[config.mk]
export PLATFORM = ihp-sg13g2
export DESIGN_NAME = med_reminder_scheduler_flat
export DESIGN_NICKNAME = d
export VERILOG_FILES = /design/src/rtl/med_pkg.sv /design/src/rtl/med_reminder_scheduler_if.sv /design/src/rtl/med_prio_enc16.sv /design/src/rtl/med_reminder_scheduler.sv /design/src/flat_wrapper.sv
export SDC_FILE = /design/constraint.sdc
export NUM_CORES = 1
export LEC_CHECK = 0
export BUFFER_PORTS_ARGS = -buffer_cell sg13g2_buf_1
export CAP_MARGIN = 20
export CORE_ASPECT_RATIO = 0.8
export CORE_MARGIN = 20
export CORE_UTILIZATION = 56
export CTS_BUF_LIST = sg13g2_buf_4
export DETAILED_ROUTE_END_ITERATION = 8
export PLACE_DENSITY = 0.77
export SLEW_MARGIN = 25
export SYNTH_ARGS = -nofsm -noshare
export SYNTH_HDL_FRONTEND = slang
export SYNTH_SLANG_ARGS = --single-unit
export TNS_END_PERCENT = 10
[constraint.sdc]
create_clock -name Clk -period 1.8 [get_ports Clk]
set_input_delay 0.36 -clock Clk [delete_from_list [all_inputs] [get_ports Clk]]
set_output_delay 0.36 -clock Clk [all_outputs]
set_load 0.03 [all_outputs]
[src/rtl/med_pkg.sv]
// Shared constants and FSM encoding for the RAM1 medicine reminder scheduler.
package med_pkg;

   localparam int N_ENTRIES = 16;
   localparam int ID_W      = 4;
   localparam int FREQ_W    = 4;

   localparam int FREQ_MSB = 7;
   localparam int FREQ_LSB = 4;
   localparam int ID_MSB   = 3;
   localparam int ID_LSB   = 0;

   typedef enum logic [1:0] {
      IDLE,
      ISSUE,
      WAIT,
      EVAL
   } state_t;

endpackage

[src/rtl/med_reminder_scheduler_if.sv]
// Tick/ack inputs, RAM1 read port and alarm outputs of the reminder scheduler.
interface med_reminder_scheduler_if;
   import med_pkg::*;

   logic              Tick;
   logic [7:0]        Read_Data;
   logic              Ack;
   logic              Read_Enable;
   logic [ID_W-1:0]   Read_Address;
   logic              Busy;
   logic              Alarm;
   logic [ID_W-1:0]   Alarm_MedID;
   logic              Overrun;

   modport slave (
      input  Tick,
      input  Read_Data,
      input  Ack,
      output Read_Enable,
      output Read_Address,
      output Busy,
      output Alarm,
      output Alarm_MedID,
      output Overrun
   );

   modport master (
      output Tick,
      output Read_Data,
      output Ack,
      input  Read_Enable,
      input  Read_Address,
      input  Busy,
      input  Alarm,
      input  Alarm_MedID,
      input  Overrun
   );

endinterface

[src/rtl/med_prio_enc16.sv]
// 16-bit lowest-set-bit priority encoder with an any-set flag.
module med_prio_enc16
   import med_pkg::*;
(
   input  logic [N_ENTRIES-1:0] i_vec,
   output logic                 o_any,
   output logic [ID_W-1:0]      o_idx
);

   always_comb begin
      o_any = |i_vec;
      o_idx = '0;
      for (int i = N_ENTRIES - 1; i >= 0; i--) begin
         if (i_vec[i]) o_idx = ID_W'(i);
      end
   end

endmodule

[src/rtl/med_reminder_scheduler.sv]
// Sweeps RAM1 on every tick, ages each medicine and raises reminders.
module med_reminder_scheduler
   import med_pkg::*;
(
   input  logic                     Clk,
   input  logic                     Rst,
   med_reminder_scheduler_if.slave  bus
);

   localparam logic [FREQ_W:0] E_ONE = 1;

   state_t                r_state;
   state_t                w_next;
   logic                  w_start;
   logic [ID_W-1:0]       r_idx;
   logic                  r_tick_q;
   logic                  r_overrun;
   logic [N_ENTRIES-1:0]  r_pending;
   logic [FREQ_W-1:0]     r_elapsed [N_ENTRIES];
   logic                  r_alarm;
   logic [ID_W-1:0]       r_alarm_id;

   logic                  w_any;
   logic [ID_W-1:0]       w_enc_id;
   logic [FREQ_W-1:0]     w_freq;
   logic [ID_W-1:0]       w_id;
   logic                  w_valid;
   logic [FREQ_W:0]       w_e;
   logic                  w_hit;
   logic [N_ENTRIES-1:0]  w_set;
   logic [N_ENTRIES-1:0]  w_clr;

   always_ff @(posedge Clk) begin
      if (!Rst) r_state <= IDLE;
      else      r_state <= w_next;
   end

   always_comb begin
      w_next  = r_state;
      w_start = 1'b0;
      unique case (r_state)
         IDLE: begin
            if (bus.Tick || r_tick_q) begin
               w_next  = ISSUE;
               w_start = 1'b1;
            end
         end
         ISSUE:   w_next = WAIT;
         WAIT:    w_next = EVAL;
         EVAL:    w_next = (r_idx == ID_W'(N_ENTRIES - 1)) ? IDLE : ISSUE;
         default: w_next = IDLE;
      endcase
   end

   always_comb begin
      w_freq  = bus.Read_Data[FREQ_MSB:FREQ_LSB];
      w_id    = bus.Read_Data[ID_MSB:ID_LSB];
      w_valid = (w_freq != '0) && (w_id == r_idx);
      w_e     = {1'b0, r_elapsed[r_idx]} + E_ONE;
      w_hit   = w_valid && (w_e >= {1'b0, w_freq});
      w_set   = '0;
      w_clr   = '0;
      if (r_state == EVAL && w_hit) w_set[r_idx] = 1'b1;
      if (bus.Ack && r_alarm)      w_clr[r_alarm_id] = 1'b1;
   end

   // A set from EVAL overrides an ack clear of the same bit.
   always_ff @(posedge Clk) begin
      if (!Rst) begin
         r_idx      <= '0;
         r_tick_q   <= 1'b0;
         r_overrun  <= 1'b0;
         r_pending  <= '0;
         r_alarm    <= 1'b0;
         r_alarm_id <= '0;
         for (int i = 0; i < N_ENTRIES; i++) r_elapsed[i] <= '0;
      end else begin
         r_pending  <= (r_pending & ~w_clr) | w_set;
         r_alarm    <= w_any;
         r_alarm_id <= w_enc_id;
         if (w_start) begin
            r_idx    <= '0;
            r_tick_q <= r_tick_q & bus.Tick;
         end else if (r_state != IDLE && bus.Tick) begin
            if (r_tick_q) r_overrun <= 1'b1;
            else          r_tick_q  <= 1'b1;
         end
         if (r_state == EVAL) begin
            if (!w_valid || w_hit) r_elapsed[r_idx] <= '0;
            else                   r_elapsed[r_idx] <= w_e[FREQ_W-1:0];
            r_idx <= r_idx + ID_W'(1);
         end
      end
   end

   med_prio_enc16 u_enc (
      .i_vec (r_pending),
      .o_any (w_any),
      .o_idx (w_enc_id)
   );

   assign bus.Read_Enable  = (r_state != IDLE);
   assign bus.Busy         = (r_state != IDLE);
   assign bus.Read_Address = r_idx;
   assign bus.Alarm        = r_alarm;
   assign bus.Alarm_MedID  = r_alarm_id;
   assign bus.Overrun      = r_overrun;

endmodule

[src/flat_wrapper.sv]
// flat-port wrapper written by rule: the top's interface ports become plain ports
module med_reminder_scheduler_flat import med_pkg::*;
  (Clk, Rst, bus_Tick, bus_Read_Data, bus_Ack, bus_Read_Enable, bus_Read_Address, bus_Busy, bus_Alarm, bus_Alarm_MedID, bus_Overrun);
  med_reminder_scheduler_if bus_i ();
  input  logic Clk;
  input  logic Rst;
  input wire logic [$bits(bus_i.Tick)-1:0] bus_Tick;
  input wire logic [$bits(bus_i.Read_Data)-1:0] bus_Read_Data;
  input wire logic [$bits(bus_i.Ack)-1:0] bus_Ack;
  output wire logic [$bits(bus_i.Read_Enable)-1:0] bus_Read_Enable;
  output wire logic [$bits(bus_i.Read_Address)-1:0] bus_Read_Address;
  output wire logic [$bits(bus_i.Busy)-1:0] bus_Busy;
  output wire logic [$bits(bus_i.Alarm)-1:0] bus_Alarm;
  output wire logic [$bits(bus_i.Alarm_MedID)-1:0] bus_Alarm_MedID;
  output wire logic [$bits(bus_i.Overrun)-1:0] bus_Overrun;
  assign bus_i.Tick = bus_Tick;
  assign bus_i.Read_Data = bus_Read_Data;
  assign bus_i.Ack = bus_Ack;
  assign bus_Read_Enable = bus_i.Read_Enable;
  assign bus_Read_Address = bus_i.Read_Address;
  assign bus_Busy = bus_i.Busy;
  assign bus_Alarm = bus_i.Alarm;
  assign bus_Alarm_MedID = bus_i.Alarm_MedID;
  assign bus_Overrun = bus_i.Overrun;
  med_reminder_scheduler u_core (.Clk(Clk), .Rst(Rst), .bus(bus_i));
endmodule
==> results of run 1 <==
power by group through the flow:
stage / Clock (mW) / Combinational [mW] / Sequential, mW
after CTS: 0.886 / 0.196 / 2.94
after global placement: 0 / 0.187 / 2.98
after detailed placement: 0 / 0.192 / 2.98
final: 0.867 / 0.203 / 2.94
after floorplan: 0 / 0.141 / 2.98
after global routing: 0.969 / 0.224 / 2.94
cells in the mapped netlist (7+ instances only):
master,instances,area share
a21o_1,18,0.024
a21oi_1,35,0.033
buf_1,27,0.020
buf_2,7,0.0066
dfrbpq_1,97,0.49
inv_1,22,0.012
mux2_1,7,0.013
mux4_1,16,0.063
nand2_1,41,0.031
nand2b_1,7,0.0066
nand3_1,75,0.070
nand4_1,15,0.017
nor2_1,36,0.027
nor2b_1,9,0.0084
nor3_1,19,0.018
o21ai_1,76,0.071
xnor2_1,8,0.012
sequential cells by signal, summed over array words and instances (netlist names), named ones only:
register and cells:
u_core.r_elapsed 64, u_core.bus.Alarm 1, u_core.bus.Alarm_MedID 4, u_core.bus.Read_Address 4
u_core.r_pending 16, u_core.r_state 2, u_core.bus.Overrun 1, u_core.r_tick_q 1
logic make-up after synthesis:
logic type / after synthesis
flip-flops: 97
multiplexers: 23
AO/OA/AOI/OAI: 140
other: 1
XOR/XNOR: 8
buffers and inverters: 66
AND/OR/NAND/NOR: 230
final timing paths:
kind                                               end  slack [ns]              startpoint  cells after the start
worst max-delay path              u_core.r_pending[12]       -0.18                register                     12
worst min-delay path                   u_core.r_tick_q        0.28                bus_Tick                      3
worst max register to register    u_core.r_pending[12]       -0.18                register                     12
worst min register to register  u_core.r_elapsed[3][3]        0.29  u_core.r_elapsed[3][3]                      2
final cells by class:
cell class / count / share of cell area
inverter: 22 / 0.0106
multi-input combinational: 401 / 0.375
clock buffer: 17 / 0.0216
sequential: 97 / 0.416
timing repair buffer: 125 / 0.108
tie: 97 / 0.0616
clock inverter: 15 / 0.00714
critical path: stages (launching register included):
cell      delay [ns]
dfrbpq_2        0.21
buf_8           0.09
buf_2           0.09
mux4_1          0.24
mux4_1          0.24
inv_1           0.13
o21ai_1         0.18
nand3_1         0.13
buf_1           0.10
a221oi_1        0.12
buf_2           0.15
buf_8           0.10
a21o_1          0.10
repair_timing:
action	4_1_cts	5_1_grt
resized for setup	15	6
endpoints found under the setup margin	79	79
pin swaps	28	11
setup buffers	11	3
layer usage:
metal / share of wire / up-vias / track usage / wire (µm)
Metal5: 0 / - / 0 / 0
Metal4: 0.053 / 0 / 0.00248 / 1020
Metal3: 0.47 / 200 / 0.150 / 8970
Metal2: 0.48 / 2160 / 0.214 / 9220
Metal1: - / 2415 / - / -
per-stage QoR:
| stage | setup slack (ns) | utilization | total power [mW] |
|---|---|---|---|
| 2_1_floorplan | 0.0260 | - | 3.12 |
| 3_3_place_gp | -0.0805 | 0.655 | 3.17 |
| 3_5_place_dp | -0.135 | 0.655 | 3.18 |
| 4_1_cts | -0.117 | 0.684 | 4.02 |
| 5_1_grt | -0.249 | 0.689 | 4.13 |
| 6_report | -0.179 | 0.689 | 4.01 |
==> metrics.csv, run 1 <==
metric;value;unit
drt_iter0_drc;277;
startpoint_type;register;
ir_worst_vdd;4.90;mV
clock_skew;0.00480;ns
setup_viol;79;
cts.clk_slew.worst_paths;0.05;ns
fanout_violations;1;
setup_tns;-8.73;ns
status;finished with violations;
slew_viol_final;0;
drc_errors;0;
area_delta_synth_final;18.3;%
violations;max-fanout violations, negative setup slack;
seq_area;4750;µm²
synthXorXnorAreaFrac;0.0120;
holdWs;0.276;ns
critPathRequiredTime;1.99;ns
grt_max_degree;17;
p_seq_frac;0.733;
final_cell_mix;97 x tiehi, 96 x dfrbpq_1, 87 x buf_1, 76 x o21ai_1, 75 x nand3_1;
die_y;157;µm
cts-hold-fix-buffers;0;
gp_congestion;0.479;
clkPwrFrac;0.216;
synth-seq-cells;97;
hold_viol_final;0;
row_count;30;
clock_path_buffers;2;
synth_cell_types;34;
fillCellCount;803;
wl_per_cell;24.8;µm
worstHoldPathType;in -> reg;
cts_htree_levels;4;
tightest_slew;0.420;ns
cts_tree;built;
grtUsageTotal;0.0900;
core-area;16600;µm²
vias;4775;
dpl_cell_area;10900;µm²
p_sw;648;µW
stdcell_area;11400;µm²
fin_crit_sh;1.10;
p_int;3.36;mW
root_buffer;buf_4;
fin_cells;774;
final_common_cell;tiehi;
dp_cells;729;
firstDrtPassIters;5;
nets;773;
synthFlopType;dfrbpq_1;
power_density;351;nW/µm²
grt_pass1_vias;4768;
layout_setup_ws;-0.179;ns
synth_comb_area_leader;simple AND/OR/NAND/NOR gates;
clock.fmax;505;MHz
synth.area.mux_share;0.0762;
swShare;0.162;
drive_gt1_frac;0.0840;
yosysWarningCount;1;
via_per_inst;6.17;
cp_max_fo;7;
rsz0062_at_grt;yes;
ant_nets;0;
avgSynthCellArea;17.1;µm²
ys_seq_area_frac;0.492;
antenna_found_initial;0;
initial_core_util;0.582;
netlist_instances;565;
crit_arrival;2.17;ns
multi_input_area;4290;µm²
maxSlewHeadroom;0.833;
synth_compound_area_frac;0.142;
dieArea;29400;µm²
ios;24;
clock_latency;0.30;ns
endpoint_kind;register;
dp_hpwl;14900;µm
synth.cell_area;9660;µm²
die_width;187;µm
crit_type;reg -> reg;
p_comb_frac;0.051;
routed_wl;19200;µm
grt_pass1_wl;30000;µm
numClockSinks;97;
synth-simple-area-share;0.210;
io_buffer_count;23;
min_period;1.98;ns
p_leak;376;nW
gr-total-overflow;0;
maxCapViolations;0;
cts-buffers-inserted;17;
tap_cells;0;
num_antenna_cells;0;
(Power assumes the default switching activity.)
==> inputs of run 2 (changes only) <==
ABC_AREA = 1   (was unset)
CORE_UTILIZATION = 57   (was 56)
PLACE_DENSITY = 0.78   (was 0.77)
==> run 2 against run 1 <==
  * The flow still finishes with violations (max-fanout violations, negative setup slack)
  * Die area grew 4.2%
  * Utilization shrank 2.1 points
  * Via count grew 13%
  * Setup slack gained 0.095 ns
  * Fmax grew 5.1%
  * Global-route usage grew 0.39 points
  * Synthesized cell count grew 30%
  * Count of clock-buffer cells in the layout is the same
  * Design area grew 2.8%
  * Highest routed layer is now Metal5
==> metrics.csv, run 2 <==
metric;value;unit;change
rrSetupSlack;-0.08;ns;+0.10 ns
clock_path_buffers;2;;unchanged
largest_reg_flops;64;;unchanged
io_buffer_count;23;;unchanged
ios;24;;unchanged
critPathSlowestCell;dfrbpq_2;;
cts-buffers-inserted;17;;unchanged
clock.fmax;531;MHz;+5.1%
path_cells;buf_8 > buf_1 > buf_1 > nand2b_1 > nand3_1 > nand3_1 > nand3_1 > nand2_2 > nand3_1 > buf_4 > nand2_2 > a21oi_2 > inv_1 > a21oi_2 > buf_8 > buf_16 > buf_16 > nand4_1 > nand2_1;;
cts-hold-fix-buffers;0;;unchanged
hold_viol_final;0;;unchanged
fanout_violations;1;;unchanged
wl_metal2;10500;µm;+14%
numClockSinks;97;;unchanged
initial_core_util;0.589;;+0.00702
tightest_slew;0.469;ns;+0.0495 ns
yosys.area.top_type;dfrbpq_1;;
power;4.06;mW;+1.2%
yosysTopAreaCellShare;0.458;;-0.0336
yosysWarningCount;1;;unchanged
fin_crit_sh;1.05;;-0.0529
via_per_inst;5.84;;-5.3%
final_common_cell;nand2_1;;
regMostFlops;u_core.r_elapsed;;
grt_pass1_wl;33600;µm;+12%
ys_seq_area_frac;0.458;;-0.0336
die_y;161;µm;+2.0%
worstHoldPathType;in -> reg;;
max_stage_delay;0.21;ns;-0.03 ns
drive_gt1_frac;0.0727;;-0.0113
synth_common_cells;203 x nand2_1, 97 x dfrbpq_1, 69 x nand3_1;;
reg_top3;u_core.r_elapsed x64, u_core.r_pending x16;;
crit_family;simple AND/OR/NAND/NOR gates;;
num_antenna_cells;0;;unchanged
yosys.cell_count.top_type;nand2_1;;
cp_common_cell;nand3_1;;
dieArea;30700;µm²;+4.2%
grt_max_degree;17;;unchanged
violations;max-fanout violations, negative setup slack;;
min_period;1.88;ns;-0.0953 ns
crit_type;reg -> reg;;
avgSynthCellArea;14.1;µm²;-18%
rsz0062_at_grt;yes;;
netlist_instances;737;;+30%
tap_cells;0;;unchanged
clock_latency;0.30;ns;about the same
die_width;191;µm;+2.1%
antenna_found_initial;0;;unchanged
metal4_length;1210;µm;+18%
final_cell_mix;202 x nand2_1, 97 x tiehi, 96 x dfrbpq_1, 74 x buf_1, 73 x inv_1;;
synth-seq-cells;97;;unchanged
endpoint_kind;register;;
cts.clk_slew.worst_paths;0.05;ns;about the same
gp_congestion;0.499;;+4.0%
ir_worst_vdd;5.89;mV;+20%
setup_viol;70;;-11%
core-area;17600;µm²;+6.0%
wl_metal3;9260;µm;+3.3%
critPathRequiredTime;1.98;ns;about the same
area_delta_synth_final;13.3;%;
cp.buffers_inverters;8;;+2
clock_skew;0.00730;ns;+0.00250 ns
synthFlopType;dfrbpq_1;;
drc_errors;0;;unchanged
layout_setup_ws;-0.0835;ns;+0.0953 ns
maxCapViolations;0;;unchanged
ant_nets;0;;unchanged
vias;5384;;+13%
synth_top_cells_by_area;dfrbpq_1 46%, nand2_1 14%, nand4_1 6.8%;;
grt_pass1_vias;5340;;+12%
cts_htree_levels;4;;unchanged
synth.cell_area;10400;µm²;+7.3%
dp_worst_setup_slack;-0.219;ns;-0.0841 ns
cp_max_fo;8;;+1
maxSlewHeadroom;0.813;;-0.0198
setup_tns;-2.65;ns;+6.07 ns
status;finished with violations;;
wl_per_cell;22.8;µm;-8.1%
drt_iter0_drc;342;;+23%
p_leak;412;nW;+9.6%
slew_viol_final;0;;unchanged
row_count;31;;+3.3%
grtUsageTotal;0.0939;;+0.00394
holdWs;0.259;ns;-0.0168 ns
dp_hpwl;16300;µm;+9.5%
startpoint_type;register;;
power_density;345;nW/µm²;-1.6%
crit_arrival;2.06;ns;-0.11 ns
synth_cell_types;32;;-5.9%
nets;921;;+19%
routed_wl;21000;µm;+9.4%
firstDrtPassIters;5;;unchanged
root_buffer;buf_4;;
cts_tree;built;;
gr-total-overflow;0;;unchanged
run 2: cell families (layout without fill, tap and decap cells):
kind of cell / Yosys count / count (layout) / share of synthesized area
simple gates: 457 / 457 / 0.368
compound gates: 75 / 75 / 0.0700
xor+xnor: 1 / 1 / 0.00140
flops: 97 / 97 / 0.458
buf+inv: 106 / 195 / 0.102
other cells: 1 / 97 / 0.000700
run 2: path summary, 6_finish.rpt:
kind | start | to | cells after the start
worst max-delay path | register | u_core.r_elapsed[12][2] | 19
worst min-delay path | bus_Tick | u_core.r_tick_q | 3
worst max register to register | register | u_core.r_elapsed[12][2] | 19
worst min register to register | u_core.bus.Overrun | u_core.bus.Overrun | 2
run 2: timing repair:
| action | CTS | global route |
|---|---|---|
| endpoints found under the setup margin | 78 | 80 |
| setup buffers | 8 | 4 |
| pin swaps | 11 | 13 |
| resized for setup | 13 | 13 |
run 2: report_power, final:
part,total (mW),internal (mW),switching (mW)
sequential,2.92,2.92,0.00541
combinational,0.266,0.0871,0.178
clock,0.871,0.371,0.500
run 2: worst register-to-register path: stages, from the launching register on:
cell      delay, ns
dfrbpq_2       0.21
buf_8          0.09
buf_1          0.08
buf_1          0.10
nand2b_1       0.07
nand3_1        0.05
nand3_1        0.11
nand3_1        0.07
nand2_2        0.08
nand3_1        0.06
buf_4          0.11
nand2_2        0.10
a21oi_2        0.09
inv_1          0.05
a21oi_2        0.09
buf_8          0.12
buf_16         0.08
buf_16         0.07
nand4_1        0.10
nand2_1        0.06
run 2: layout make-up:
class	count	area, µm²
tie	97	704
clock buffer	17	247
inverter	61	352
clock inverter	15	81.6
sequential	97	4750
timing repair buffer	102	1040
multi-input combinational	533	4570
fill	915	5850
run 2: stage by stage:
step | cell area (µm²) | utilization | std cells
after floorplan | 11100 | - | 833
after global placement | 11200 | 0.634 | 878
after detailed placement | 11200 | 0.634 | 879
after CTS | 11700 | 0.662 | 918
after global routing | 11800 | 0.668 | 922
final | 11800 | 0.668 | 922
run 2: per-layer routing:
| metal | up-vias | part of all wire | GRT usage |
|---|---|---|---|
| Metal1 | 2783 | - | - |
| Metal5 | - | 0.0017 | 0 |
| Metal2 | 2394 | 0.50 | 0.229 |
| Metal4 | 7 | 0.057 | 0.00379 |
| Metal3 | 200 | 0.44 | 0.152 |
==> inputs of run 3 (changes only) <==
BUFFER_PORTS_ARGS = unset   (was -buffer_cell sg13g2_buf_1)
CORE_UTILIZATION = 58   (was 57)
DONT_BUFFER_PORTS = 1   (was unset)
PLACE_DENSITY = 0.77   (was 0.78)
==> run 3 against run 2 <==
  * The flow still finishes with violations (max-fanout violations, negative setup slack)
  * Register-to-register slack better by 0.02 ns
  * Utilization is 3.0 points higher
  * Combinational power is 2% higher
  * Largest power group unchanged
  * Highest routed layer unchanged
  * Die area is 1.3% lower
  * Worst hold slack worse by 0.11 ns
  * Power hardly changed
  * Critical path type unchanged
  * Non-clock buffer count is 16 lower
  * First-iteration DRC count is 4.4% higher
  * Fmax is 0.83% higher
  * Routed wire length is 0.68% higher
  * Via count is 1.0% higher
==> metrics.csv, run 3 (same netlist as run 2, synthesis figures left out) <==
metric;value;unit;change
fin_util;0.697;;+0.0298
violations;max-fanout violations, negative setup slack;;
largest_reg_flops;64;;unchanged
p_comb_frac;0.067;;+0.002
stdcell_area;11800;µm²;+0.45%
clock.fmax;535;MHz;+0.83%
root_buffer;buf_4;;
regMostFlops;u_core.r_elapsed;;
dpl_cell_area;11200;µm²;about the same
clkPwrFrac;0.212;;-0.003
row_count;30;;-3.2%
dieArea;30200;µm²;-1.3%
cts.clk_slew.worst_paths;0.05;ns;about the same
p_int;3.39;mW;+0.37%
setup_tns;-1.45;ns;+1.21 ns
endpoint_kind;register;;
core-area;16900;µm²;-3.8%
startpoint_type;register;;
layout_setup_ws;-0.0680;ns;+0.0155 ns
firstDrtPassIters;5;;unchanged
hold_depth;2;;-1
io_buffer_count;0;;-100%
num_antenna_cells;0;;unchanged
p_sw;668;µW;-2.2%
rsz0062_at_grt;yes;;
dp_cells;863;;-1.8%
hold_viol_final;0;;unchanged
die_y;160;µm;-0.65%
power_density;343;nW/µm²;-0.51%
maxSlewHeadroom;0.796;;-0.0170
slew_viol_final;0;;unchanged
tap_cells;0;;unchanged
die_width;190;µm;-0.68%
cts_htree_levels;4;;unchanged
nets;905;;-1.7%
cts_tree;built;;
reg_top3;u_core.r_elapsed x64, u_core.r_pending x16;;
holdWs;0.150;ns;-0.109 ns
fanout_violations;1;;unchanged
gp_congestion;0.479;;-3.9%
ant_nets;0;;unchanged
clock_skew;0.0116;ns;+0.00434 ns
drc_errors;0;;unchanged
fin_crit_sh;1.04;;-0.00862
tightest_slew;0.512;ns;+0.0427 ns
min_period;1.87;ns;-0.0155 ns
crit_type;reg -> reg;;
setup_viol;50;;-29%
maxCapViolations;0;;unchanged
drive_gt1_frac;0.0927;;+0.0200
final_common_cell;nand2_1;;
final_cell_mix;199 x nand2_1, 97 x tiehi, 95 x dfrbpq_1, 73 x inv_1, 69 x nand3_1;;
cp_max_fo;8;;unchanged
clock_path_buffers;2;;unchanged
critPathRequiredTime;1.97;ns;about the same
numClockSinks;97;;unchanged
grtUsageTotal;0.0931;;-0.000866
clock_latency;0.30;ns;about the same
grt_max_degree;17;;unchanged
via_per_inst;6.00;;+2.8%
p_seq_frac;0.721;;about the same
initial_core_util;0.613;;+0.0236
p_leak;376;nW;-8.9%
worstHoldPathType;in -> reg;;
dp_hpwl;16600;µm;+2.2%
gr-total-overflow;0;;unchanged
ir_worst_vdd;6.04;mV;+2.6%
cts-hold-fix-buffers;0;;unchanged
power;4.05;mW;about the same
vias;5440;;+1.0%
grt_pass1_vias;5287;;-0.99%
dp_worst_setup_slack;-0.183;ns;+0.0367 ns
grt_pass1_wl;32800;µm;-2.2%
antenna_found_initial;0;;unchanged
crit_arrival;2.04;ns;-0.02 ns
fin_cells;906;;-1.7%
cts-buffers-inserted;17;;unchanged
status;finished with violations;;
reg2reg_depth;19;;unchanged
drt_iter0_drc;357;;+4.4%
wl_per_cell;23.4;µm;+2.5%
area_delta_synth_final;13.8;%;
ios;24;;unchanged
swShare;0.165;;-0.00361
routed_wl;21200;µm;+0.68%
==> run 3: per-layer routing <==
layer   wire, µm  track usage  vias up
Metal1         -            -     2750
Metal2     10500        0.221     2480
Metal3      9630        0.156      208
Metal4      1020      0.00234        2
Metal5        24            0        -
==> run 3: worst paths after layout <==
check                                            start                       to  slack [ns]
worst min register to register  u_core.r_elapsed[4][2]   u_core.r_elapsed[4][2]        0.30
worst max register to register                register  u_core.r_elapsed[14][1]       -0.07
worst max-delay path                          register  u_core.r_elapsed[14][1]       -0.07
worst min-delay path                               Rst          u_core.r_tick_q        0.15
==> run 3: what timing repair did <==
item,CTS,global route
setup buffers,7,4
endpoints found under the setup margin,61,80
resized for setup,11,19
pin swaps,5,15
==> run 3: power by group through the flow <==
stage / sequential, mW / combinational (mW) / clock [mW]
2_1_floorplan: 2.97 / 0.183 / 0
3_3_place_gp: 2.97 / 0.222 / 0
3_5_place_dp: 2.97 / 0.229 / 0
4_1_cts: 2.92 / 0.234 / 0.874
5_1_grt: 2.92 / 0.294 / 0.951
6_report: 2.92 / 0.271 / 0.860
==> run 3: worst max-delay path, cell delays in order (launching register included) <==
cell and delay, ns:
dfrbpq_2 0.21, buf_8 0.10, inv_8 0.04, buf_16 0.08
nand2_1 0.06, nand3_1 0.05, nand3_1 0.13, nand2_1 0.07
nand2_2 0.06, nand2_2 0.05, nand3_1 0.11, buf_4 0.11
nand3_1 0.07, nand2_2 0.09, a21oi_2 0.10, buf_8 0.11
buf_8 0.08, buf_8 0.07, nand4_1 0.10, nand2_1 0.07
==> run 3: final cells by class <==
class,count,area (µm²)
clock buffer,17,247
timing repair buffer,86,1090
sequential,97,4760
clock inverter,15,81.6
multi-input combinational,533,4580
fill,816,5120
inverter,61,352
tie,97,704
